This run uses the IHP SG13G2 PDK with a modified .lib file. The gates' delay, capacitance and power values were changed, so the results differ from those of the original IHP SG13G2. The other PDK files (.lef, .gds, wire RC) are unchanged.

===== config.mk =====
export PLATFORM = ihp-sg13g2
export DESIGN_NAME = uart_rx
export DESIGN_NICKNAME = d
export VERILOG_FILES = /design/src/rtl/uart_rx.sv
export SDC_FILE = /design/constraint.sdc
export NUM_CORES = 1
export LEC_CHECK = 0
export ABC_AREA = 1
export BUFFER_PORTS_ARGS = -buffer_cell sg13g2_buf_2
export CAP_MARGIN = 20
export CORE_ASPECT_RATIO = 0.8
export CORE_UTILIZATION = 64
export DETAILED_ROUTE_END_ITERATION = 8
export LIB_FILES = /design/modified/sg13g2_stdcell_typ_1p20V_25C.lib
export PLACE_DENSITY_LB_ADDON = 0.25
export SETUP_SLACK_MARGIN = 0.1
export SLEW_MARGIN = 25
export SYNTH_ARGS = -nofsm -noshare
export SYNTH_HDL_FRONTEND = slang
export SYNTH_SLANG_ARGS = --single-unit

===== constraint.sdc =====
create_clock -name clk_glb -period 4.7 [get_ports clk_glb]
set_input_delay 0.705 -clock clk_glb [delete_from_list [all_inputs] [get_ports clk_glb]]
set_output_delay 0.705 -clock clk_glb [all_outputs]
set_load 0.03 [all_outputs]

===== src/rtl/uart_rx.sv =====
`default_nettype none
// uart_rx: two-flop synchronised UART receiver with mid-bit sampling, optional parity,
// 1/2 stop bits and a valid/ack output handshake with parity, framing and overrun flags.
module uart_rx #(
  parameter int    WORD_LENGTH = 8,
  parameter string PARITY      = "none",
  parameter int    STOP_BITS   = 1,
  parameter int    BAUD_RATE   = 9600,
  parameter int    CLK_FREQ    = 50_000_000
) (
  input  logic                   clk_glb,
  input  logic                   rst_n,
  input  logic                   i_rx,
  input  logic                   rx_ack,
  output logic [WORD_LENGTH-1:0] rx_data,
  output logic                   rx_valid,
  output logic                   rx_busy,
  output logic                   rx_parity_err,
  output logic                   rx_frame_err,
  output logic                   rx_overrun
);

  localparam int          CLKS_PER_BIT = CLK_FREQ / BAUD_RATE;
  localparam int          HALF         = CLKS_PER_BIT / 2;
  localparam logic [31:0] CPB_M1       = 32'(CLKS_PER_BIT - 1);
  localparam logic [31:0] HALF_M1      = 32'(HALF - 1);
  localparam logic [3:0]  DATA_LAST    = 4'(WORD_LENGTH - 1);
  localparam logic [3:0]  STOP_LAST    = 4'(STOP_BITS - 1);
  localparam bit          HAS_PAR      = (PARITY != "none");
  localparam bit          ODD_PAR      = (PARITY == "odd");

  localparam logic [2:0] S_IDLE   = 3'd0;
  localparam logic [2:0] S_START  = 3'd1;
  localparam logic [2:0] S_DATA   = 3'd2;
  localparam logic [2:0] S_PARITY = 3'd3;
  localparam logic [2:0] S_STOP   = 3'd4;

  logic                   r_sync1;
  logic                   r_rx_s;
  logic [2:0]             r_state;
  logic [2:0]             w_next;
  logic [31:0]            r_cnt;
  logic [3:0]             r_bitcnt;
  logic [WORD_LENGTH-1:0] r_shift;
  logic                   r_par_pend;
  logic                   r_frm_pend;
  logic                   r_armed;
  logic                   r_done;
  logic                   w_tick;
  logic                   w_start_det;
  logic                   w_last_stop;
  logic                   w_busy;

  always_ff @(posedge clk_glb or negedge rst_n) begin
    if (!rst_n) r_state <= S_IDLE;
    else        r_state <= w_next;
  end

  always_comb begin
    w_next = r_state;
    case (r_state)
      S_IDLE:   if (w_start_det) w_next = S_START;
      S_START:  if (w_tick) w_next = r_rx_s ? S_IDLE : S_DATA;
      S_DATA:   if (w_tick && r_bitcnt == DATA_LAST) w_next = HAS_PAR ? S_PARITY : S_STOP;
      S_PARITY: if (w_tick) w_next = S_STOP;
      S_STOP:   if (w_tick && r_bitcnt == STOP_LAST) w_next = S_IDLE;
      default:  w_next = S_IDLE;
    endcase
  end

  // The cycle that detects the start edge is the first cycle of the half-bit wait.
  always_comb begin
    w_tick      = 1'b0;
    w_start_det = 1'b0;
    w_last_stop = 1'b0;
    w_busy      = (r_state != S_IDLE);
    case (r_state)
      S_IDLE:                   w_start_det = !r_rx_s && r_armed;
      S_START:                  w_tick = (r_cnt == HALF_M1);
      S_DATA, S_PARITY, S_STOP: w_tick = (r_cnt == CPB_M1);
      default:                  w_tick = 1'b0;
    endcase
    w_last_stop = (r_state == S_STOP) && w_tick && (r_bitcnt == STOP_LAST);
  end

  assign rx_busy = w_busy;

  always_ff @(posedge clk_glb or negedge rst_n) begin
    if (!rst_n) begin
      r_sync1    <= 1'b1;
      r_rx_s     <= 1'b1;
      r_cnt      <= '0;
      r_bitcnt   <= '0;
      r_shift    <= '0;
      r_par_pend <= 1'b0;
      r_frm_pend <= 1'b0;
      r_armed    <= 1'b1;
      r_done     <= 1'b0;
    end else begin
      r_sync1 <= i_rx;
      r_rx_s  <= r_sync1;
      r_done  <= w_last_stop;

      if (r_state == S_IDLE)  r_cnt <= w_start_det ? 32'd1 : 32'd0;
      else if (w_tick)        r_cnt <= '0;
      else                    r_cnt <= r_cnt + 32'd1;

      if (r_state != w_next)  r_bitcnt <= '0;
      else if (w_tick)        r_bitcnt <= r_bitcnt + 4'd1;

      if (r_state == S_DATA && w_tick) r_shift <= {r_rx_s, r_shift[WORD_LENGTH-1:1]};

      if (w_start_det) begin
        r_par_pend <= 1'b0;
        r_frm_pend <= 1'b0;
      end
      if (r_state == S_PARITY && w_tick) r_par_pend <= ((^r_shift) ^ r_rx_s) != ODD_PAR;
      if (r_state == S_STOP && w_tick && !r_rx_s) r_frm_pend <= 1'b1;

      // A frame ending on a low line (break) must not re-trigger until the line idles.
      if (w_last_stop && !r_rx_s) r_armed <= 1'b0;
      else if (r_rx_s)            r_armed <= 1'b1;
    end
  end

  always_ff @(posedge clk_glb or negedge rst_n) begin
    if (!rst_n) begin
      rx_data       <= '0;
      rx_valid      <= 1'b0;
      rx_parity_err <= 1'b0;
      rx_frame_err  <= 1'b0;
      rx_overrun    <= 1'b0;
    end else if (r_done) begin
      rx_data       <= r_shift;
      rx_parity_err <= r_par_pend;
      rx_frame_err  <= r_frm_pend;
      rx_valid      <= 1'b1;
      if (rx_valid && !rx_ack) rx_overrun <= 1'b1;
      else if (rx_valid)       rx_overrun <= 1'b0;
    end else if (rx_ack && rx_valid) begin
      rx_valid   <= 1'b0;
      rx_overrun <= 1'b0;
    end
  end

endmodule
`default_nettype wire


===== ihp-sg13g2_excerpts/config.mk =====
# Excerpt of ihp-sg13g2/config.mk
# A value set with ?= is a default, which the design's own settings replace.
export DONT_USE_CELLS += \
sg13g2_lgcp_1 \
sg13g2_sighold \
sg13g2_slgcp_1 \
sg13g2_dfrbp_2
export CORE_MARGIN ?= 17.5
export PLACE_DENSITY ?= 0.65
export MIN_ROUTING_LAYER    ?= Metal2
export MAX_ROUTING_LAYER    ?= Metal5

===== ihp-sg13g2_excerpts/tech.lef =====
# Excerpt of ihp-sg13g2/lef/sg13g2_tech.lef
LAYER Metal1
  TYPE ROUTING ;
  DIRECTION HORIZONTAL ;
  PITCH 0.42 ;
  WIDTH 0.16 ;
END Metal1
LAYER Metal2
  TYPE ROUTING ;
  DIRECTION VERTICAL ;
  PITCH 0.48 ;
  WIDTH 0.20 ;
END Metal2
LAYER Metal3
  TYPE ROUTING ;
  DIRECTION HORIZONTAL ;
  PITCH 0.42 ;
  WIDTH 0.20 ;
END Metal3
LAYER Metal4
  TYPE ROUTING ;
  DIRECTION VERTICAL ;
  PITCH 0.48 ;
  WIDTH 0.20 ;
END Metal4
LAYER Metal5
  TYPE ROUTING ;
  DIRECTION HORIZONTAL ;
  PITCH 0.42 ;
  WIDTH 0.20 ;
END Metal5
# Excerpt of ihp-sg13g2/lef/sg13g2_stdcell.lef
SITE CoreSite
  CLASS CORE ;
  SIZE 0.48 BY 3.78 ;
END CoreSite

===== ihp-sg13g2_excerpts/setRC.tcl =====
# Excerpt of ihp-sg13g2/setRC.tcl
# Resistance in kohm and capacitance in pF, per um of wire. Final timing uses extracted values instead.
set_layer_rc -layer Metal2 -resistance 2.53519E-03 -capacitance 1.69121E-04
set_layer_rc -layer Metal3 -resistance 1.54329E-03 -capacitance 1.82832E-04
set_layer_rc -layer Metal4 -resistance 6.31424E-04 -capacitance 1.66454E-04
set_layer_rc -layer Metal5 -resistance 6.84051E-04 -capacitance 8.57431E-05
set_wire_rc -signal -resistance 2.07259E-03 -capacitance 1.73072E-04
set_wire_rc -clock -resistance 2.48603E-03 -capacitance 1.44812E-04

===== ihp-sg13g2_excerpts/modified/cells.lib =====
/* modified .lib (not the original values) */
/* An excerpt, not the whole library; the values are the modified ones that the flow read. It holds,
   for a selection of cell families, the type with the most instances after synthesis of the first
   run. It also covers part of the worst setup path after layout of the first run. Delay tables are
   given for some arcs of that path, cut to the rows and columns near its slews and loads. Further
   tables are examples, with their first few index points only. Everything else is left out. */
/* /design/modified/sg13g2_stdcell_typ_1p20V_25C.lib (modified) */
library (sg13g2_stdcell_typ_1p20V_25C) {
  delay_model : table_lookup;
  capacitive_load_unit (1,pf);
  leakage_power_unit : "1pW";
  time_unit : "1ns";
  voltage_unit : "1V";
  input_threshold_pct_fall : 50;
  input_threshold_pct_rise : 50;
  nom_voltage : 1.2;
  output_threshold_pct_fall : 50;
  output_threshold_pct_rise : 50;
  slew_lower_threshold_pct_fall : 20;
  slew_lower_threshold_pct_rise : 20;
  slew_upper_threshold_pct_fall : 80;
  slew_upper_threshold_pct_rise : 80;
  power_lut_template (POWER_7x7ds1) {
    variable_1 : input_transition_time;
    variable_2 : total_output_net_capacitance;
  }
  lu_table_template (TIMING_DELAY_7x7ds1) {
    variable_1 : input_net_transition;
    variable_2 : total_output_net_capacitance;
  }
  power_lut_template (passive_POWER_7x1ds1) {
    variable_1 : input_transition_time;
  }
  cell (sg13g2_a21oi_1) {
    area : 9.072;
    cell_leakage_power : 138.517;
    pin (Y) {
      direction : "output";
      function : "!((A1*A2)+B1)";
      max_capacitance : 0.3;
      timing () {
        related_pin : "A1";
        timing_sense : negative_unate;
        timing_type : combinational;
        cell_rise (TIMING_DELAY_7x7ds1) {
          index_1 ("0.0186, 0.0966, 0.174");
          index_2 ("0.001, 0.0234");
          values ( \
            "0.0539467, 0.205508", \
            "0.083545, 0.242836", \
            "0.0997471, 0.27422" \
          );
        }
      }
    }
    pin (A1) {
      direction : "input";
      capacitance : 0.00313448;
    }
    pin (A2) {
      direction : "input";
      capacitance : 0.00317147;
    }
    pin (B1) {
      direction : "input";
      capacitance : 0.00299342;
    }
  }
  cell (sg13g2_and2_1) {
    area : 9.072;
    cell_leakage_power : 273.844;
    pin (X) {
      direction : "output";
      function : "(A*B)";
      max_capacitance : 0.3;
      timing () {
        related_pin : "A";
        timing_sense : positive_unate;
        timing_type : combinational;
        cell_rise (TIMING_DELAY_7x7ds1) {
          index_1 ("0.0186, 0.0966, 0.174");
          index_2 ("0.001, 0.0234, 0.039");
          values ( \
            "0.0430934, 0.0878033, 0.11621", \
            "0.0640167, 0.109359, 0.137717", \
            "0.0777472, 0.123627, 0.152131" \
          );
        }
      }
    }
    pin (A) {
      direction : "input";
      capacitance : 0.00233916;
    }
    pin (B) {
      direction : "input";
      capacitance : 0.00233323;
    }
  }
  cell (sg13g2_buf_1) {
    area : 7.2576;
    cell_leakage_power : 126.865;
    pin (X) {
      direction : "output";
      function : "A";
      max_capacitance : 0.3;
      timing () {
        related_pin : "A";
        timing_sense : positive_unate;
        timing_type : combinational;
        cell_rise (TIMING_DELAY_7x7ds1) {
          index_1 ("0.0186, 0.0966, 0.174");
          index_2 ("0.001, 0.0234");
          values ( \
            "0.0432398, 0.100324", \
            "0.0721876, 0.129828", \
            "0.0902956, 0.148578" \
          );
        }
      }
    }
    pin (A) {
      direction : "input";
      capacitance : 0.00217285;
    }
  }
  cell (sg13g2_dfrbpq_1) {
    area : 48.9888;
    cell_leakage_power : 893.403;
    pin (Q) {
      direction : "output";
      function : "IQ";
      max_capacitance : 0.3;
      timing () {
        related_pin : "CLK";
        timing_sense : non_unate;
        timing_type : rising_edge;
        cell_rise (TIMING_DELAY_7x7ds1) {
          index_1 ("0.0186, 0.0966");
          index_2 ("0.001, 0.0234, 0.039");
          values ( \
            "0.157875, 0.223772, 0.267521", \
            "0.195822, 0.262299, 0.306165" \
          );
        }
      }
    }
    pin (CLK) {
      direction : "input";
      capacitance : 0.00293586;
      internal_power () {
        rise_power (passive_POWER_7x1ds1) {
          index_1 ("0.0186, 0.0966");
          values ( \
            "0.00751182, 0.00724914" \
          );
        }
      }
    }
    pin (D) {
      direction : "input";
      capacitance : 0.0015048;
    }
    pin (RESET_B) {
      direction : "input";
      capacitance : 0.00539186;
    }
    ff (IQ,IQN) {
      clear : "RESET_B'";
      clocked_on : "CLK";
      next_state : "D";
    }
  }
  cell (sg13g2_inv_1) {
    area : 5.4432;
    cell_leakage_power : 60.4831;
    pin (Y) {
      direction : "output";
      function : "!(A)";
      max_capacitance : 0.3;
      timing () {
        related_pin : "A";
        timing_sense : negative_unate;
        timing_type : combinational;
        cell_rise (TIMING_DELAY_7x7ds1) {
          index_1 ("0.0186, 0.0966, 0.174");
          index_2 ("0.001, 0.0234");
          values ( \
            "0.0228268, 0.0942356", \
            "0.0442151, 0.141391", \
            "0.0548998, 0.178743" \
          );
        }
      }
    }
    pin (A) {
      direction : "input";
      capacitance : 0.00295347;
    }
  }
  cell (sg13g2_mux2_1) {
    area : 18.144;
    cell_leakage_power : 369.509;
    pin (X) {
      direction : "output";
      function : "(!S*A0)+(S*A1)";
      max_capacitance : 0.3;
      timing () {
        related_pin : "A0";
        timing_sense : positive_unate;
        timing_type : combinational;
        cell_rise (TIMING_DELAY_7x7ds1) {
          index_1 ("0.0186, 0.0966");
          index_2 ("0.001, 0.0234");
          values ( \
            "0.0832059, 0.157582", \
            "0.120608, 0.195335" \
          );
        }
      }
      internal_power () {
        related_pin : "S";
        rise_power (POWER_7x7ds1) {
          index_1 ("0.0186, 0.0966");
          index_2 ("0.001, 0.0234, 0.039");
          values ( \
            "0.00517376, 0.0053907, 0.00540638", \
            "0.0051217, 0.00532764, 0.00536092" \
          );
        }
      }
    }
    pin (A0) {
      direction : "input";
      capacitance : 0.00255811;
    }
    pin (A1) {
      direction : "input";
      capacitance : 0.00265384;
    }
    pin (S) {
      direction : "input";
      capacitance : 0.00464629;
    }
  }
  cell (sg13g2_nand2_1) {
    area : 7.2576;
    cell_leakage_power : 112.931;
    pin (Y) {
      direction : "output";
      function : "!(A*B)";
      max_capacitance : 0.3;
    }
    pin (A) {
      direction : "input";
      capacitance : 0.00271277;
    }
    pin (B) {
      direction : "input";
      capacitance : 0.00279943;
    }
  }
  cell (sg13g2_nand2_2) {
    area : 10.8864;
    pin (Y) {
      direction : "output";
      function : "!(A*B)";
      max_capacitance : 0.6;
      timing () {
        related_pin : "A";
        timing_sense : negative_unate;
        timing_type : combinational;
        cell_fall (TIMING_DELAY_7x7ds1) {
          index_1 ("0.0186, 0.0966, 0.174, 0.3294");
          index_2 ("0.001, 0.0468, 0.078");
          values ( \
            "0.02304, 0.106644, 0.161838", \
            "0.0403913, 0.141005, 0.196869", \
            "0.0501813, 0.17085, 0.230141", \
            "0.0633585, 0.217806, 0.287118" \
          );
        }
      }
    }
    pin (A) {
      direction : "input";
      capacitance : 0.00525612;
    }
    pin (B) {
      direction : "input";
      capacitance : 0.00537034;
    }
  }
  cell (sg13g2_nor2_1) {
    area : 7.2576;
    cell_leakage_power : 121.068;
    pin (Y) {
      direction : "output";
      function : "!(A+B)";
      max_capacitance : 0.3;
      timing () {
        related_pin : "B";
        timing_sense : negative_unate;
        timing_type : combinational;
        cell_rise (TIMING_DELAY_7x7ds1) {
          index_1 ("0.0186, 0.0966, 0.174");
          index_2 ("0.001, 0.0234, 0.039");
          values ( \
            "0.0297727, 0.141023, 0.216701", \
            "0.0489874, 0.170678, 0.24644", \
            "0.0593663, 0.198617, 0.27546" \
          );
        }
      }
      internal_power () {
        related_pin : "B";
        rise_power (POWER_7x7ds1) {
          index_1 ("0.0186, 0.0966, 0.174");
          index_2 ("0.001, 0.0234, 0.039");
          values ( \
            "0.00169615, 0.0020134, 0.00201531", \
            "0.00163281, 0.00182107, 0.00184804", \
            "0.00174982, 0.00180427, 0.00181873" \
          );
        }
      }
    }
    pin (A) {
      direction : "input";
      capacitance : 0.00398329;
    }
    pin (B) {
      direction : "input";
      capacitance : 0.00382397;
    }
  }
  cell (sg13g2_nor2_2) {
    area : 10.8864;
    pin (Y) {
      direction : "output";
      function : "!(A+B)";
      max_capacitance : 0.3;
      timing () {
        related_pin : "A";
        timing_sense : negative_unate;
        timing_type : combinational;
        cell_rise (TIMING_DELAY_7x7ds1) {
          index_1 ("0.0186, 0.0966");
          index_2 ("0.001, 0.0234");
          values ( \
            "0.0330915, 0.0892105", \
            "0.0526916, 0.114994" \
          );
        }
      }
      timing () {
        related_pin : "B";
        timing_sense : negative_unate;
        timing_type : combinational;
        cell_rise (TIMING_DELAY_7x7ds1) {
          index_1 ("0.0186, 0.0966");
          index_2 ("0.001, 0.0234");
          values ( \
            "0.0260912, 0.0834264", \
            "0.0433313, 0.111923" \
          );
        }
      }
    }
    pin (A) {
      direction : "input";
      capacitance : 0.00760235;
    }
    pin (B) {
      direction : "input";
      capacitance : 0.00734166;
    }
  }
  cell (sg13g2_nor2b_2) {
    area : 12.7008;
    pin (Y) {
      direction : "output";
      function : "!(A+!B_N)";
      max_capacitance : 0.6;
      timing () {
        related_pin : "A";
        timing_sense : negative_unate;
        timing_type : combinational;
        cell_rise (TIMING_DELAY_7x7ds1) {
          index_1 ("0.0186, 0.0966, 0.174, 0.3294");
          index_2 ("0.001, 0.0468");
          values ( \
            "0.0258064, 0.140211", \
            "0.0430965, 0.169884", \
            "0.0518307, 0.19809", \
            "0.0639672, 0.246678" \
          );
        }
      }
    }
    pin (A) {
      direction : "input";
      capacitance : 0.00742986;
    }
    pin (B_N) {
      direction : "input";
      capacitance : 0.00351142;
    }
  }
  cell (sg13g2_o21ai_1) {
    area : 9.072;
    cell_leakage_power : 153.234;
    pin (Y) {
      direction : "output";
      function : "!((A1+A2)*B1)";
      max_capacitance : 0.3;
      timing () {
        related_pin : "A1";
        timing_sense : negative_unate;
        timing_type : combinational;
        cell_rise (TIMING_DELAY_7x7ds1) {
          index_1 ("0.0186, 0.0966");
          index_2 ("0.001, 0.0234");
          values ( \
            "0.0454522, 0.152066", \
            "0.0648368, 0.174102" \
          );
        }
      }
    }
    pin (A1) {
      direction : "input";
      capacitance : 0.00448416;
    }
    pin (A2) {
      direction : "input";
      capacitance : 0.004443;
    }
    pin (B1) {
      direction : "input";
      capacitance : 0.00426881;
    }
  }
  cell (sg13g2_xnor2_1) {
    area : 14.5152;
    cell_leakage_power : 296.046;
    pin (Y) {
      direction : "output";
      function : "!(A^B)";
      max_capacitance : 0.3;
      timing () {
        related_pin : "A";
        timing_sense : non_unate;
        timing_type : combinational;
        cell_rise (TIMING_DELAY_7x7ds1) {
          index_1 ("0.0186, 0.0966");
          index_2 ("0.001, 0.0234");
          values ( \
            "0.0543961, 0.186415", \
            "0.0819378, 0.218583" \
          );
        }
      }
    }
    pin (A) {
      direction : "input";
      capacitance : 0.00579044;
    }
    pin (B) {
      direction : "input";
      capacitance : 0.00524096;
    }
  }
}

Results with the modified .lib:
Cells and area after synthesis of the first run, for the excerpt's cell types
{ "synth_cell_usage": {"columns": ["cell", "n", "total_area_um2"], "rows": [
  ["dfrbpq_1", 65, 3184.3],
  ["nor2_1", 46, 333.8],
  ["inv_1", 44, 239.5],
  ["nand2_1", 33, 239.5],
  ["o21ai_1", 27, 244.9],
  ["mux2_1", 15, 272.2],
  ["xnor2_1", 8, 116.1],
  ["a21oi_1", 6, 54.4],
  ["and2_1", 6, 54.4],
  ["buf_1", 5, 36.3],
  ["nor2b_2", 3, 38.1],
  ["nand2_2", 3, 32.7],
  ["nor2_2", 2, 21.8],
  ["types not in the excerpt (12)", 63, 635.0],
  ["total", 326, 5503.0]
]} }

Worst setup path after layout of the first run, arc by arc
Loads are pin plus wire capacitance. Wire resistance can move a delay away from a plain table lookup.
{ "layout_launch": {"kind": "reg-to-reg", "launch_clk_at_ns": 0.2741} }
{ "layout_arcs": {"columns": ["cell", "arc", "edge_in_out", "wire_delay_in_ns", "input_transition_ns", "fanout", "load_cap_pF", "cell_delay_ns", "t_out_ns"], "rows": [
  ["dfrbpq_1", "CLK to Q", "rise to rise", 0.0000, 0.0269, 3, 0.0170, 0.2090, 0.4832],
  ["nand2_2", "B to Y", "rise to fall", 0.0002, 0.0779, 4, 0.0247, 0.0897, 0.5731],
  ["nor2_2", "A to Y", "fall to rise", 0.0004, 0.0733, 5, 0.0224, 0.1043, 0.6777],
  ["nand4_1", "A to Y", "rise to fall", 0.0004, 0.0924, 2, 0.0126, 0.1479, 0.8260],
  ["nor2b_2", "A to Y", "fall to rise", 0.0001, 0.1430, 4, 0.0194, 0.1040, 0.9301],
  ["nand4_1", "A to Y", "rise to fall", 0.0002, 0.0934, 3, 0.0194, 0.1947, 1.1250],
  ["nor2b_2", "A to Y", "fall to rise", 0.0003, 0.2001, 3, 0.0185, 0.1121, 1.2374],
  ["nand4_1", "A to Y", "rise to fall", 0.0003, 0.0976, 3, 0.0164, 0.1757, 1.4134],
  ["nor3_2", "C to Y", "fall to rise", 0.0001, 0.1752, 4, 0.0198, 0.1497, 1.5632],
  ["nand4_1", "A to Y", "rise to fall", 0.0002, 0.1425, 3, 0.0171, 0.1941, 1.7576],
  ["nor2b_2", "A to Y", "fall to rise", 0.0001, 0.1858, 8, 0.0366, 0.1679, 1.9256],
  ["nand2_2", "A to Y", "rise to fall", 0.0008, 0.1586, 3, 0.0167, 0.0881, 2.0145],
  ["nor2_2", "B to Y", "fall to rise", 0.0002, 0.0725, 2, 0.0108, 0.0665, 2.0812],
  ["nor2_1", "B to Y", "rise to fall", 0.0001, 0.0571, 1, 0.0042, 0.0348, 2.1162],
  ["nor2_1", "B to Y", "fall to rise", 0.0000, 0.0314, 1, 0.0026, 0.0411, 2.1573]
]} }
{ "layout_path_end": {"arrival_time_ns": 2.1573, "required_time_ns": 4.8561, "path_slack_ns": 2.6988} }

Results with the modified .lib:
==> results.txt, run 1 <==
Traced cell by cell, the critical path runs through nand2_2, nor2_2, nand4_1, nor2b_2, nand4_1, nor2b_2, nand4_1, nor3_2, nand4_1, nor2b_2, nand2_2, nor2_2, nor2_1, nor2_1. The routed length on Metal2 is 4470 um. The delay of the slowest cell on the worst path is 0.21 ns. The die height came out at 118 um. The critical-path maximum fanout came out at 8.

Synthesis produced a netlist with a net count of 330. The total power came out at between 0.9 and 1 mW. The total clock buffers created by CTS is 17. The cell-internal power came out at 0.775 mW. The run finished, with violations left. Hold is met by 0.195 ns. For the final routed database, the setup TNS stands at 0 ns.

The floorplan step defined a core boundary enclosing 0.00819 mm2. The synthesized area per cell came out at around 17 um2. The number of levels the H-tree was split into is 4. The sequential cell fraction of total power came out at a little over half. The number of buffers inserted by port buffering came out at 16.

The slowest stage of the critical path is the sg13g2_dfrbpq_1 cell. The data arrival at the endpoint of the critical path came out at approximately 2.2 ns. The via count of the first global-routing pass is roughly 2500. The worst setup path is captured at a flip-flop. The number of buffers inserted by hold repair at cts is 0. The floorplan has 21 rows.

STA classifies the critical path startpoint as a flip-flop. The via-per-instance ratio came out at roughly 6.0. The DRC violations left came out at 0. The DRC violation total after the first TritonRoute iteration is ~160.

The largest net degree at the start of global routing came out at 17. The power density over cell area came out at 160 mW/mm2. The clock latency at the later pin of the worst-skew pair is ~0.28 ns. 17 I/O pins were placed. The routed wire length came out at roughly 8500 um. The amount of wire on Metal3 after detailed routing is slightly below 4000 um. Setup violations remaining at the end of the flow were counted as 0. TritonCTS built the clock tree.

The family of cells with the greatest summed delay on the critical path is simple AND/OR/NAND/NOR gates. The library cell used most frequently in the layout, excluding fill and tap cells, is sg13g2_dfrbpq_1. The total placed cells including tap cells is roughly 350. The clock sink count came out at 65. The relative area change from synthesis to final layout is 12.7%. The count of synthesis-stage warnings from yosys came out at 1.

The worst-case headroom to the max-slew limit came out at between 80% and 90%. The die is 139 um wide. The relative contribution of combinational cells to total power is 5.7%.

The final HPWL from detailed placement came out at around 6000 um. The sequential element share of the synthesized area came out at between 50% and 60%. The cell that appears most often on the critical path is sg13g2_nand4_1. The global placer's final weighted congestion is roughly 0.46. The first-pass iteration count of the detailed router is 4.

The buffers plus inverters on the worst setup path came out at 0. The min-delay analysis places its worst path in the category reg -> reg. The clock tree root driver cell is sg13g2_buf_4.

The checks that failed: max-fanout violations. VDD sags by at most ~1600 uV. The number of distinct standard cells referenced by the synthesized netlist is 25.

The clock network is responsible for 39.6% of the overall power. Clock skew on the completed layout was measured at about 0.0036 ns. Of the total power, the share spent switching nets is between 20% and 30%.

The number of max-fanout violations in the final report is 1. The portion of the clock cycle consumed by the worst path in the final layout is between 40% and 50%. The instance count of the mapped netlist came out at 326. The final antenna-violating net count is 0. 0 antenna diodes ended up in the layout.

For this run, the top clock speed supported by timing is roughly 500 MHz. The starting utilization of the core area came out at between 60% and 70%. The number of antenna violations at the first check in global routing came out at 0.

The wire length of the first global-routing pass is about 14000 um. The total Metal4 wirelength after detailed routing is between 150 and 200 um. The leakage dissipation came out at roughly 250 nW. After synthesis the netlist holds a flip-flop and latch count of between 60 and 70. The number of buffers inserted to repair setup after CTS is 0.

The critical path in this run is classified as reg -> reg. In the global route stage, overall resource usage came out at around 8%. The mapped cell area is 0.00550 mm2. The count of instances resized after the clock tree is built came out at 0.

Setup repair after global routing left no endpoint under its margin. The mean routed wirelength per cell is around 22 um. The number of buffers on the longest clock path came out at 2. Summed over all nets, the switching power comes to 0.218 mW. The total of max-cap violations came out at 0. The transition time of the tightest slew-check pin is between 0.2 and 0.3 ns.

The finished layout holds between 300 and 400 standard cells, fillers aside. The overall via count from detail_route is 2309. The clock transition at the register clock pins on the worst setup and hold paths after CTS is about 0.03 ns. The final count of pins violating max slew is 0.

The die outline area came out at around 0.016 mm2. The clock period minus final worst setup slack came out at approximately 2 ns. The fraction of final layout cells sized beyond drive strength 1 came out at a little over a tenth.

In the layout the commonest cells are 65 x sg13g2_dfrbpq_1, 59 x sg13g2_inv_1, 46 x sg13g2_nor2_1, 33 x sg13g2_nand2_1, 27 x sg13g2_o21ai_1. The hold violation total from the final report came out at 0. Tap insertion was completed with 0 tapcells. The total congestion overflow is 0.

The number of nets in the final layout came out at approximately 380. The data required time at the worst endpoint came out at slightly below 5 ns.
[layer usage]
layer,vias up,GRT usage (%),part of all wire (%)
Metal1,1225,-,-
Metal2,1045,19.7,52
Metal3,39,12.6,46
Metal4,0,0,1.8
Metal5,-,0,0
[synthesized netlist by cell type (all sizes together)]
cell | count | area share [%]
nor4 | 5 | 0.99
nand2 | 36 | 4.9
a21oi | 6 | 0.99
nor3 | 23 | 3.9
nor2 | 48 | 6.5
and2 | 6 | 0.99
and4 | 1 | 0.26
o21ai | 27 | 4.5
buf | 5 | 0.66
a22oi | 1 | 0.20
nand3 | 8 | 1.3
and3 | 3 | 0.69
xnor2 | 8 | 2.1
dfrbpq | 65 | 58
xor2 | 1 | 0.26
nor2b | 9 | 1.7
nand2b | 4 | 0.66
inv | 44 | 4.4
nand4 | 9 | 1.8
mux2 | 15 | 4.9
nand3b | 2 | 0.46
[per-stage QoR]
stage	setup slack, ns	utilization (%)	area [um2]
after floorplan	3.03	-	5500
final	2.70	75.7	6200
after detailed placement	2.74	69.9	5730
after global routing	2.54	75.7	6200
after global placement	2.89	69.9	5730
after CTS	2.71	75.7	6200
[power groups by stage]
stage	combinational [mW]	clock, mW	sequential [mW]
after floorplan	0.0355	0	0.545
after global placement	0.0543	0	0.546
after detailed placement	0.0554	0	0.547
after CTS	0.0563	0.400	0.543
after global routing	0.0665	0.425	0.544
final	0.0566	0.393	0.543
[final timing paths]
path	from	endpoint	slack, ns	depth (start not counted)
max in group asynchronous	rst_n	r_cnt[22]	3.38	4
worst min-delay path	r_sync1	r_rx_s	0.20	0
worst max-delay path	r_cnt[0]	r_cnt[30]	2.70	14
worst min register to register	r_sync1	r_rx_s	0.20	0
min in group asynchronous	rst_n	r_bitcnt[2]	0.63	1
worst max register to register	r_cnt[0]	r_cnt[30]	2.70	14
[area by class of cell]
cell class | count | area, um2
clock buffer | 17 | 392
clock inverter | 15 | 81.6
fill | 340 | 1990
inverter | 44 | 240
multi-input combinational | 212 | 2040
sequential | 65 | 3180
timing repair buffer | 32 | 261
[logic make-up (layout without fill, tap and decap cells)]
logic type | after synthesis | count (layout) | share of synthesized area (%)
compound gates | 34 | 34 | 5.64
buf+inv | 49 | 108 | 5.01
flops | 65 | 65 | 57.9
xor+xnor | 9 | 9 | 2.37
simple gates | 154 | 154 | 24.2
mux | 15 | 15 | 4.95
[flip-flops by register name, summed over array words and instances, names as in the netlist]
name	flops
rx_overrun	1
r_par_pend	1
rx_frame_err	1
r_sync1	1
r_armed	1
r_frm_pend	1
r_done	1
r_rx_s	1
rx_parity_err	1
r_cnt	32
rx_data	8
r_shift	8
rx_valid	1
r_state	3
r_bitcnt	4
Note: power is estimated with default switching activity, not from simulation.
==> run 2: changes to the inputs <==
--- a/config.mk
+++ b/config.mk
@@ -5,11 +5,11 @@
 export SDC_FILE = /design/constraint.sdc
 export NUM_CORES = 1
 export LEC_CHECK = 0
-export ABC_AREA = 1
+export ABC_AREA = 0
 export BUFFER_PORTS_ARGS = -buffer_cell sg13g2_buf_2
 export CAP_MARGIN = 20
 export CORE_ASPECT_RATIO = 0.8
-export CORE_UTILIZATION = 64
+export CORE_UTILIZATION = 60
 export DETAILED_ROUTE_END_ITERATION = 8
 export LIB_FILES = /design/modified/sg13g2_stdcell_typ_1p20V_25C.lib
 export PLACE_DENSITY_LB_ADDON = 0.25
==> constraint.sdc (replaced) <==
create_clock -name clk_glb -period 2 [get_ports clk_glb]
set_input_delay 0.3 -clock clk_glb [delete_from_list [all_inputs] [get_ports clk_glb]]
set_output_delay 0.3 -clock clk_glb [all_outputs]
set_load 0.03 [all_outputs]
Results with the modified .lib:
==> run 2 against run 1 <==
The run still ends with max-fanout violations unresolved. Flip-flop and latch count unchanged. Setup slack worse by 2.2 ns. Sequential power increased by 140%. Global-route usage down 1.0 points. Clock-buffer cell count did not move. Clock power increased by 130%. Total power rose by 130%. Critical endpoint is now rx_busy. Largest cell class unchanged. Highest routed layer unchanged.
==> results.txt, run 2 <==
The clock latency at the later pin of the worst-skew pair was 0.28 ns (about the same). The sequential cell fraction of total power came out at 55.1% (+0.4 points). Walking the worst path, the cells encountered are buf_1, nor3_2, buf_1, inv_1, buf_2. The total clock buffers created by CTS came out at 17 (unchanged).

The total of max-cap violations is 0 (unchanged). The share of the synthesized area in the top cell type is 55.7% (-2.2 points). The cell count of the worst reg-to-reg path is 6 (-8). The total number of placement rows is 22 (+4.8%). The largest individual stage delay along the critical path comes from the cell sg13g2_nor3_2. The count of synthesis-stage warnings from yosys is 1 (unchanged).

The total Metal4 wirelength after detailed routing is 89 um (-41%). The synthesized netlist net count came out at 301 (-8.8%). The leakage dissipation is 311 nW (+25%).

The number of buffers inserted by hold repair at cts is 0 (unchanged). The end of the worst register-to-register path is r_shift[6]. The total track usage is 6.83% (-1.0 points). The instance area at placement came out at 0.00591 mm2 (+3.1%).

In the post-synthesis netlist, the biggest area contributors are sg13g2_dfrbpq_1 56%, sg13g2_mux2_1 6.7%, sg13g2_xor2_1 5.6%, sg13g2_nor2_1 4.3%, sg13g2_xnor2_1 4.3%. The final reports fail on max-fanout violations. The relative contribution of combinational cells to total power was 5.1% (-0.6 points). The DRC violations left came out at 0 (unchanged). The via count of the first global-routing pass came out at 2289 (-7.0%). The final antenna-violating net count is 0 (unchanged).

The flip-flop count of the largest register after layout came out at 32 (unchanged). sg13g2_dfrbpq_1 takes more of the synthesized area than any other cell. The hold violation total from the final report came out at 0 (unchanged).

The final count of pins violating max slew is 0 (unchanged). The critical-path maximum fanout was 8 (unchanged). The clock network fraction of total power is 39.8% (+0.2 points).

The number of antenna diodes was 0 (unchanged). The via-per-instance ratio was 6.15 (+2.5%). The clock sink count was 65 (unchanged). The class of the worst hold path is in -> reg. The instance count of the mapped netlist is 297 (-8.9%).

TritonCTS built the clock tree. The number of nets in the final layout came out at 346 (-8.0%). The largest net degree at the start of global routing came out at 17 (unchanged). The cell-internal power came out at 1.81 mW (+130%).

The data required time at the worst endpoint came out at 1.70 ns (-3.16 ns). The most common cell in the synthesized netlist is sg13g2_dfrbpq_1. The count of instances resized after the clock tree is built was 0 (unchanged). The number of max-fanout violations in the final report is 1 (unchanged).

The mean routed wirelength per cell is 22.8 um (+3.1%). The total congestion overflow came out at 0 (unchanged). The critical path endpoint category is a primary output. The sequential element share of the synthesized area came out at 55.7% (-2.2 points). The worst hold path cell count was 2 (+2). The die height came to 122 um (+3.7%).

The amount of wire on Metal3 after detailed routing came out at 3920 um (+0.93%). The fraction of power spent switching nets is 21.9% (-0.078 points). In the finished design, the share of the clock period the worst path needs comes to 75.3%. The global placer's final weighted congestion came out at 0.465 (+1.1%).

The delay of the slowest cell on the worst path came to 0.27 ns (+0.06 ns). The classification of the worst setup path is reg -> out. The placeable core region came out at 0.00902 mm2 (+10%). The kind of start point of the critical path is a flip-flop. Setup repair after global routing left no endpoint under its margin. The worst-case headroom to the max-slew limit came out at 85.8% (-3.5 points). By instance count, the cell type seen most on the critical path is sg13g2_buf_1.

The wire length of the first global-routing pass is 13500 um (-6.2%). The chip width came out at 144 um (+3.9%). The clock tree skew after final layout is 0.00311 ns (-0.000465 ns).

The register with the most flip-flops in the final layout is r_cnt. The flow ran to the end, but the final reports show violations. The setup slack on the worst flop-to-flop path is 0.52 ns (-2.18 ns). The number of levels the H-tree was split into came out at 4 (unchanged). The synthesized area per cell came out at 19.2 um2 (+14%).

The routed length on Metal2 is 4070 um (-8.8%). The total power was 2.32 mW (+130%). The number of antenna violations at the first check in global routing is 0 (unchanged). The mapped cell area came out at 0.00572 mm2 (+3.9%). The accumulated negative setup slack came to 0 ns (unchanged).

The library cell used most frequently in the layout, excluding fill and tap cells, is sg13g2_dfrbpq_1. The overall via count from detail_route came out at 2183 (-5.5%). The number of distinct standard cells referenced by the synthesized netlist is 32 (+28%). The number of buffers inserted to repair setup after CTS is 0 (unchanged). The worst slack on hold paths is 0.125 ns (-0.0706 ns). The routed wire length is 8080 um (-5.0%). The tree is rooted in a sg13g2_buf_4. The clock transition at the register clock pins on the worst setup and hold paths after CTS came to 0.03 ns (about the same).

The worst hold endpoint is r_sync1. The clock period minus final worst setup slack is 1.51 ns. The die outline area came out at 0.0176 mm2 (+7.8%). The number of buffers inserted by port buffering was 16 (unchanged). The fill cell instance count of the final layout is 408 (+20%). The largest registers in the layout are r_cnt: 32 flops, r_shift: 8 flops, rx_data: 8 flops. The power density over cell area was 364 mW/mm2 (+130%).

The startpoint identified for the worst register-to-register timing path is r_state[1]. The number of setup violations in the final report is 0 (unchanged). The final HPWL from detailed placement is 5820 um (-2.4%). The net switching power is 0.508 mW (+130%). By count the netlist is led by 65 x sg13g2_dfrbpq_1, 34 x sg13g2_nor2_1, 22 x sg13g2_xor2_1, 21 x sg13g2_mux2_1, 20 x sg13g2_nand2_1. The DRC violation total after the first TritonRoute iteration was 123 (-25%). The final non-filler cell area is 0.00638 mm2 (+2.9%). The number of storage elements in the synthesis netlist was 65 (unchanged).

The number of top-level pins is 17 (unchanged). The data arrival at the endpoint of the critical path came out at 1.21 ns (-0.95 ns). The library cells used most frequently in the layout, excluding fill and tap cells, are 65 x sg13g2_dfrbpq_1, 34 x sg13g2_nor2_1, 27 x sg13g2_inv_1, 22 x sg13g2_xor2_1, 21 x sg13g2_mux2_1. The fraction of final layout cells sized beyond drive strength 1 came out at 11.8% (+0.92 points). The transition time of the tightest slew-check pin is 0.356 ns (+0.0890 ns). The area growth from synthesis to layout is 11.6%. For this run, the leading register cell type out of synthesis is sg13g2_dfrbpq_1. In this run the most critical hold path is launched from i_rx. The starting utilization of the core area was 63.4% (-3.8 points). The peak clock frequency supported by timing is 664 MHz.

The number of well taps came out at 0 (unchanged). The worst-case vdd ir drop is 3960 uV (+150%). The first-pass iteration count of the detailed router came out at 4 (unchanged).

The number of buffers on the longest clock path came out at 2 (unchanged).
run 2: changes by cell type after synthesis, moves of 6 or more:
cell	previous run	this run
sg13g2_a21oi_1	6	13
sg13g2_inv_1	44	12
sg13g2_mux2_1	15	21
sg13g2_nor2_1	46	34
sg13g2_xnor2_1	8	17
sg13g2_o21ai_1	27	8
sg13g2_nand2_1	33	20
sg13g2_nand3_1	8	15
sg13g2_xor2_1	1	22
sg13g2_nor3_1	22	3
run 2: logic make-up after synthesis:
group	Yosys count	share of synthesized area, %
simple gates	123	20.0
compound gates	28	4.89
mux	21	6.66
xor+xnor	39	9.90
buf+inv	21	2.86
flops	65	55.7
run 2: stage by stage:
step | std cells | util, % | worst slack [ns]
5_1_grt | 355 | 70.7 | 0.396
6_report | 355 | 70.7 | 0.494
3_3_place_gp | 323 | 65.5 | 0.562
4_1_cts | 355 | 70.7 | 0.488
3_5_place_dp | 323 | 65.5 | 0.541
2_1_floorplan | 297 | - | 0.826
run 2: power by group through the flow:
stage	clock network, mW	registers [mW]	logic [mW]
3_3_place_gp	0	1.28	0.114
4_1_cts	0.939	1.28	0.120
5_1_grt	1.00	1.28	0.135
2_1_floorplan	0	1.27	0.0795
6_report	0.923	1.28	0.119
3_5_place_dp	0	1.29	0.119
run 2: routing by layer:
metal   vias to the layer above  GRT usage [%]  part of all wire, %
Metal1                     1173              -                    -
Metal2                      990           15.8                   50
Metal3                       20           12.0                   49
Metal4                        0              0                  1.1
Metal5                        -              0                    0
run 2: layout make-up:
cell class,instances,area (um2),area share [%]
clock buffers,17,392,6.14
clock inverters,15,81.6,1.28
flip-flops and latches,65,3180,49.9
inverters,12,65.3,1.02
repair buffers,35,287,4.49
multi-input cells,211,2370,37.1
run 2: how the worst max path moves through the flow:
stage / to / depth (start not counted) / startpoint / slack [ns]
after CTS: rx_busy / 5 / r_state[2] / 0.49
after global routing: rx_busy / 5 / r_state[2] / 0.40
after global placement: r_shift[6] / 6 / r_cnt[22] / 0.56
after detailed placement: r_shift[6] / 6 / r_state[1] / 0.54
final: rx_busy / 5 / r_state[2] / 0.49
after floorplan: r_cnt[31] / 7 / r_cnt[0] / 0.83
run 2: worst max-delay path: cells and delay by family (launching register included):
kind	cells	cell delay, ns
buf+inv	4	0.47
simple gates	1	0.27
flops	1	0.20
==> run 3: changes to the inputs <==
==> constraint.sdc (replaced) <==
create_clock -name clk_glb -period 1.6 [get_ports clk_glb]
set_input_delay 0.24 -clock clk_glb [delete_from_list [all_inputs] [get_ports clk_glb]]
set_output_delay 0.24 -clock clk_glb [all_outputs]
set_load 0.03 [all_outputs]
Results with the modified .lib:
==> run 3 against run 2 <==
The run still ends with max-fanout violations unresolved. Clock-buffer cell count did not move. Non-clock buffer count grew 3. Final cell count up 0.85%. Register-to-register slack worse by 0.31 ns. Global-route usage barely moved. Routed wire length rose by 0.62%. Die area did not move. Highest routed layer unchanged.
==> results.txt, run 3 (synthesis results as in run 2) <==
The total power came to 2.89 mW (+25%). The transition time of the tightest slew-check pin is 0.251 ns (-0.105 ns). The area taken by flip-flops and latches was 0.00318 mm2 (unchanged).

The number of well taps came out at 0 (unchanged). The number of buffers inserted by hold repair at cts is 0 (unchanged). The path class of the tightest hold or removal check is in -> reg. The number of levels the H-tree was split into was 4 (unchanged). The first-pass iteration count of the detailed router came out at 4 (unchanged).

The final reports fail on max-fanout violations. The instance area at placement came to 0.00592 mm2 (+0.31%). The overall via count from detail_route is 2172 (-0.50%).

The final HPWL from detailed placement came out at 6010 um (+3.2%). The routed wire length came out at 8130 um (+0.62%). The portion of the clock cycle consumed by the worst path in the final layout came out at between 80 and 90%.

The leakage dissipation is 311 nW (about the same). The total track usage was 6.84% (+0.017 points). The clock transition at the register clock pins on the worst setup and hold paths after CTS came to 0.03 ns (about the same). The via-per-instance ratio is 6.07 (-1.3%). The global placer's final weighted congestion came out at 0.467 (+0.47%). The chip width came out at 144 um (unchanged). The kind of start point of the critical path is a flip-flop. The accumulated negative setup slack came out at 0 ns (unchanged). The worst setup path is captured at a flip-flop. The critical-path maximum fanout came out at 8 (unchanged). The cell sitting at the root of the clock tree is a sg13g2_buf_4.

The clock sink count is 65 (unchanged). The number of buffers inserted by port buffering was 16 (unchanged). The register with the most flip-flops in the final layout is r_cnt.

The clock latency at the later pin of the worst-skew pair came to 0.28 ns (about the same). The die height is 122 um (unchanged). The number of max-fanout violations in the final report is 1 (unchanged). The number of buffers on the longest clock path is 2 (unchanged). The power density over cell area was 452 mW/mm2 (+24%). The die outline area came out at 0.0176 mm2 (unchanged).

The DRC violation total after the first TritonRoute iteration is 146 (+19%). The total of max-cap violations is 0 (unchanged). The worst-case vdd ir drop came out at 6310 uV (+59%). The number of top-level pins came out at 17 (unchanged). The final antenna-violating net count is 0 (unchanged).

The total clock buffers created by CTS came out at 17 (unchanged). The DRC violations left is 0 (unchanged). The flip-flop count of the largest register after layout came out at 32 (unchanged). The starting utilization of the core area came to 63.4% (unchanged). The number of setup violations in the final report is 0 (unchanged). The CTS tree is done.

The clock tree skew after final layout is 0.00272 ns (-0.000388 ns). The number of antenna diodes came out at 0 (unchanged). The number of buffers inserted to repair setup after CTS came out at 0 (unchanged).

The fill cell instance count of the final layout is 402 (-1.5%). Setup repair after global routing left no endpoint under its margin. The final non-filler cell area came to 0.00640 mm2 (+0.40%). The total congestion overflow was 0 (unchanged). The data arrival at the endpoint of the critical path is 1.54 ns (+0.33 ns).

The total number of placement rows came out at 22 (unchanged). The number of antenna violations at the first check in global routing came out at 0 (unchanged). The wire length of the first global-routing pass is 13600 um (+0.96%). The peak clock frequency supported by timing came out at a little over 700 MHz. The area of combinational cells with multiple inputs was 0.00238 mm2 (+0.31%).

The via count of the first global-routing pass is 2339 (+2.2%). The relative area change from synthesis to final layout came out at 12.0%. The data required time at the worst endpoint came to 1.76 ns (+0.06 ns). Leaving out fill and tap cells, the most frequent cells in the layout are 65 x sg13g2_dfrbpq_1, 34 x sg13g2_nor2_1, 27 x sg13g2_inv_1, 22 x sg13g2_xor2_1, 22 x sg13g2_buf_1. The fraction of final layout cells sized beyond drive strength 1 came out at 11.5% (-0.38 points). The run finished, with violations left. The clock period minus final worst setup slack is around 1.4 ns. The final count of pins violating max slew is 0 (unchanged). The number of nets in the final layout came out at 349 (+0.87%). The final worst setup slack is 0.215 ns (-0.279 ns). Leaving out fill and tap cells, the most frequent cell in the layout is sg13g2_dfrbpq_1.

The mean routed wirelength per cell came out at 22.7 um (-0.22%). The worst setup timing slack at the placement stage is 0.237 ns (-0.305 ns). By startpoint and endpoint, the worst setup path is classified as reg -> reg. The largest net degree at the start of global routing is 17 (unchanged). The hold violation total from the final report is 0 (unchanged).

In the final layout, the registers with the most flip-flops are r_cnt: 32 flops, r_shift: 8 flops, rx_data: 8 flops. The placeable core region is 0.00902 mm2 (unchanged). The worst-case headroom to the max-slew limit came out at 90.0% (+4.2 points).
[run 3: cell count changes in the layout (fill, tap and decap cells not counted), sizes merged]
cell	change
buf	+3
[run 3: area by class of cell]
class / count / area share, %
Sequential cell: 65 / 49.7
Clock buffer: 17 / 6.12
Multi-Input combinational cell: 211 / 37.1
Clock inverter: 15 / 1.27
Timing Repair Buffer: 38 / 4.76
Inverter: 12 / 1.02
[run 3: timing repair]
| item | CTS | global route |
|---|---|---|
| endpoints found under the hold margin | 0 | 0 |
| resized for setup | 0 | 1 |
| endpoints found under the setup margin | 0 | 3 |
[run 3: critical path, stage by stage (launching register included)]
cell and delay, ns:
sg13g2_dfrbpq_1 0.26, sg13g2_nor2b_1 0.21, sg13g2_a21oi_1 0.09, sg13g2_mux2_1 0.21
sg13g2_and2_1 0.09, sg13g2_nand3b_1 0.07, sg13g2_buf_1 0.16, sg13g2_mux2_1 0.18
[run 3: worst paths after layout]
kind | startpoint | end | slack, ns | cells after the start
setup / recovery | r_state[1] | r_shift[1] | 0.21 | 7
hold / removal | i_rx | r_sync1 | 0.06 | 2
setup reg to reg | r_state[1] | r_shift[1] | 0.21 | 7
hold reg to reg | r_sync1 | r_rx_s | 0.19 | 0
max in group asynchronous | rst_n | r_cnt[23] | 1.02 | 3
min in group asynchronous | rst_n | r_shift[6] | 0.31 | 2
[run 3: power breakdown]
group | total (mW) | switching, mW | internal, mW
clock network | 1.15 | 0.483 | 0.670
registers | 1.59 | 0.0446 | 1.54
logic | 0.152 | 0.101 | 0.0508
[run 3: metal layers]
| layer | vias to the layer above | wire [um] | part of all wire [%] | global-route usage [%] |
|---|---|---|---|---|
| Metal1 | 1176 | - | - | - |
| Metal5 | - | 0 | 0 | 0 |
| Metal3 | 27 | 3800 | 47 | 11.3 |
| Metal4 | 0 | 136 | 1.7 | 0 |
| Metal2 | 969 | 4200 | 52 | 16.9 |
[run 3: metrics by stage]
stage	std cells	hold WS, ns	utilization, %
floorplan	297	0.186	-
global placement	326	0.186	65.7
detailed placement	326	0.189	65.7
CTS	358	0.0507	70.9
global route	358	0.0381	71.0
finish	358	0.0633	71.0
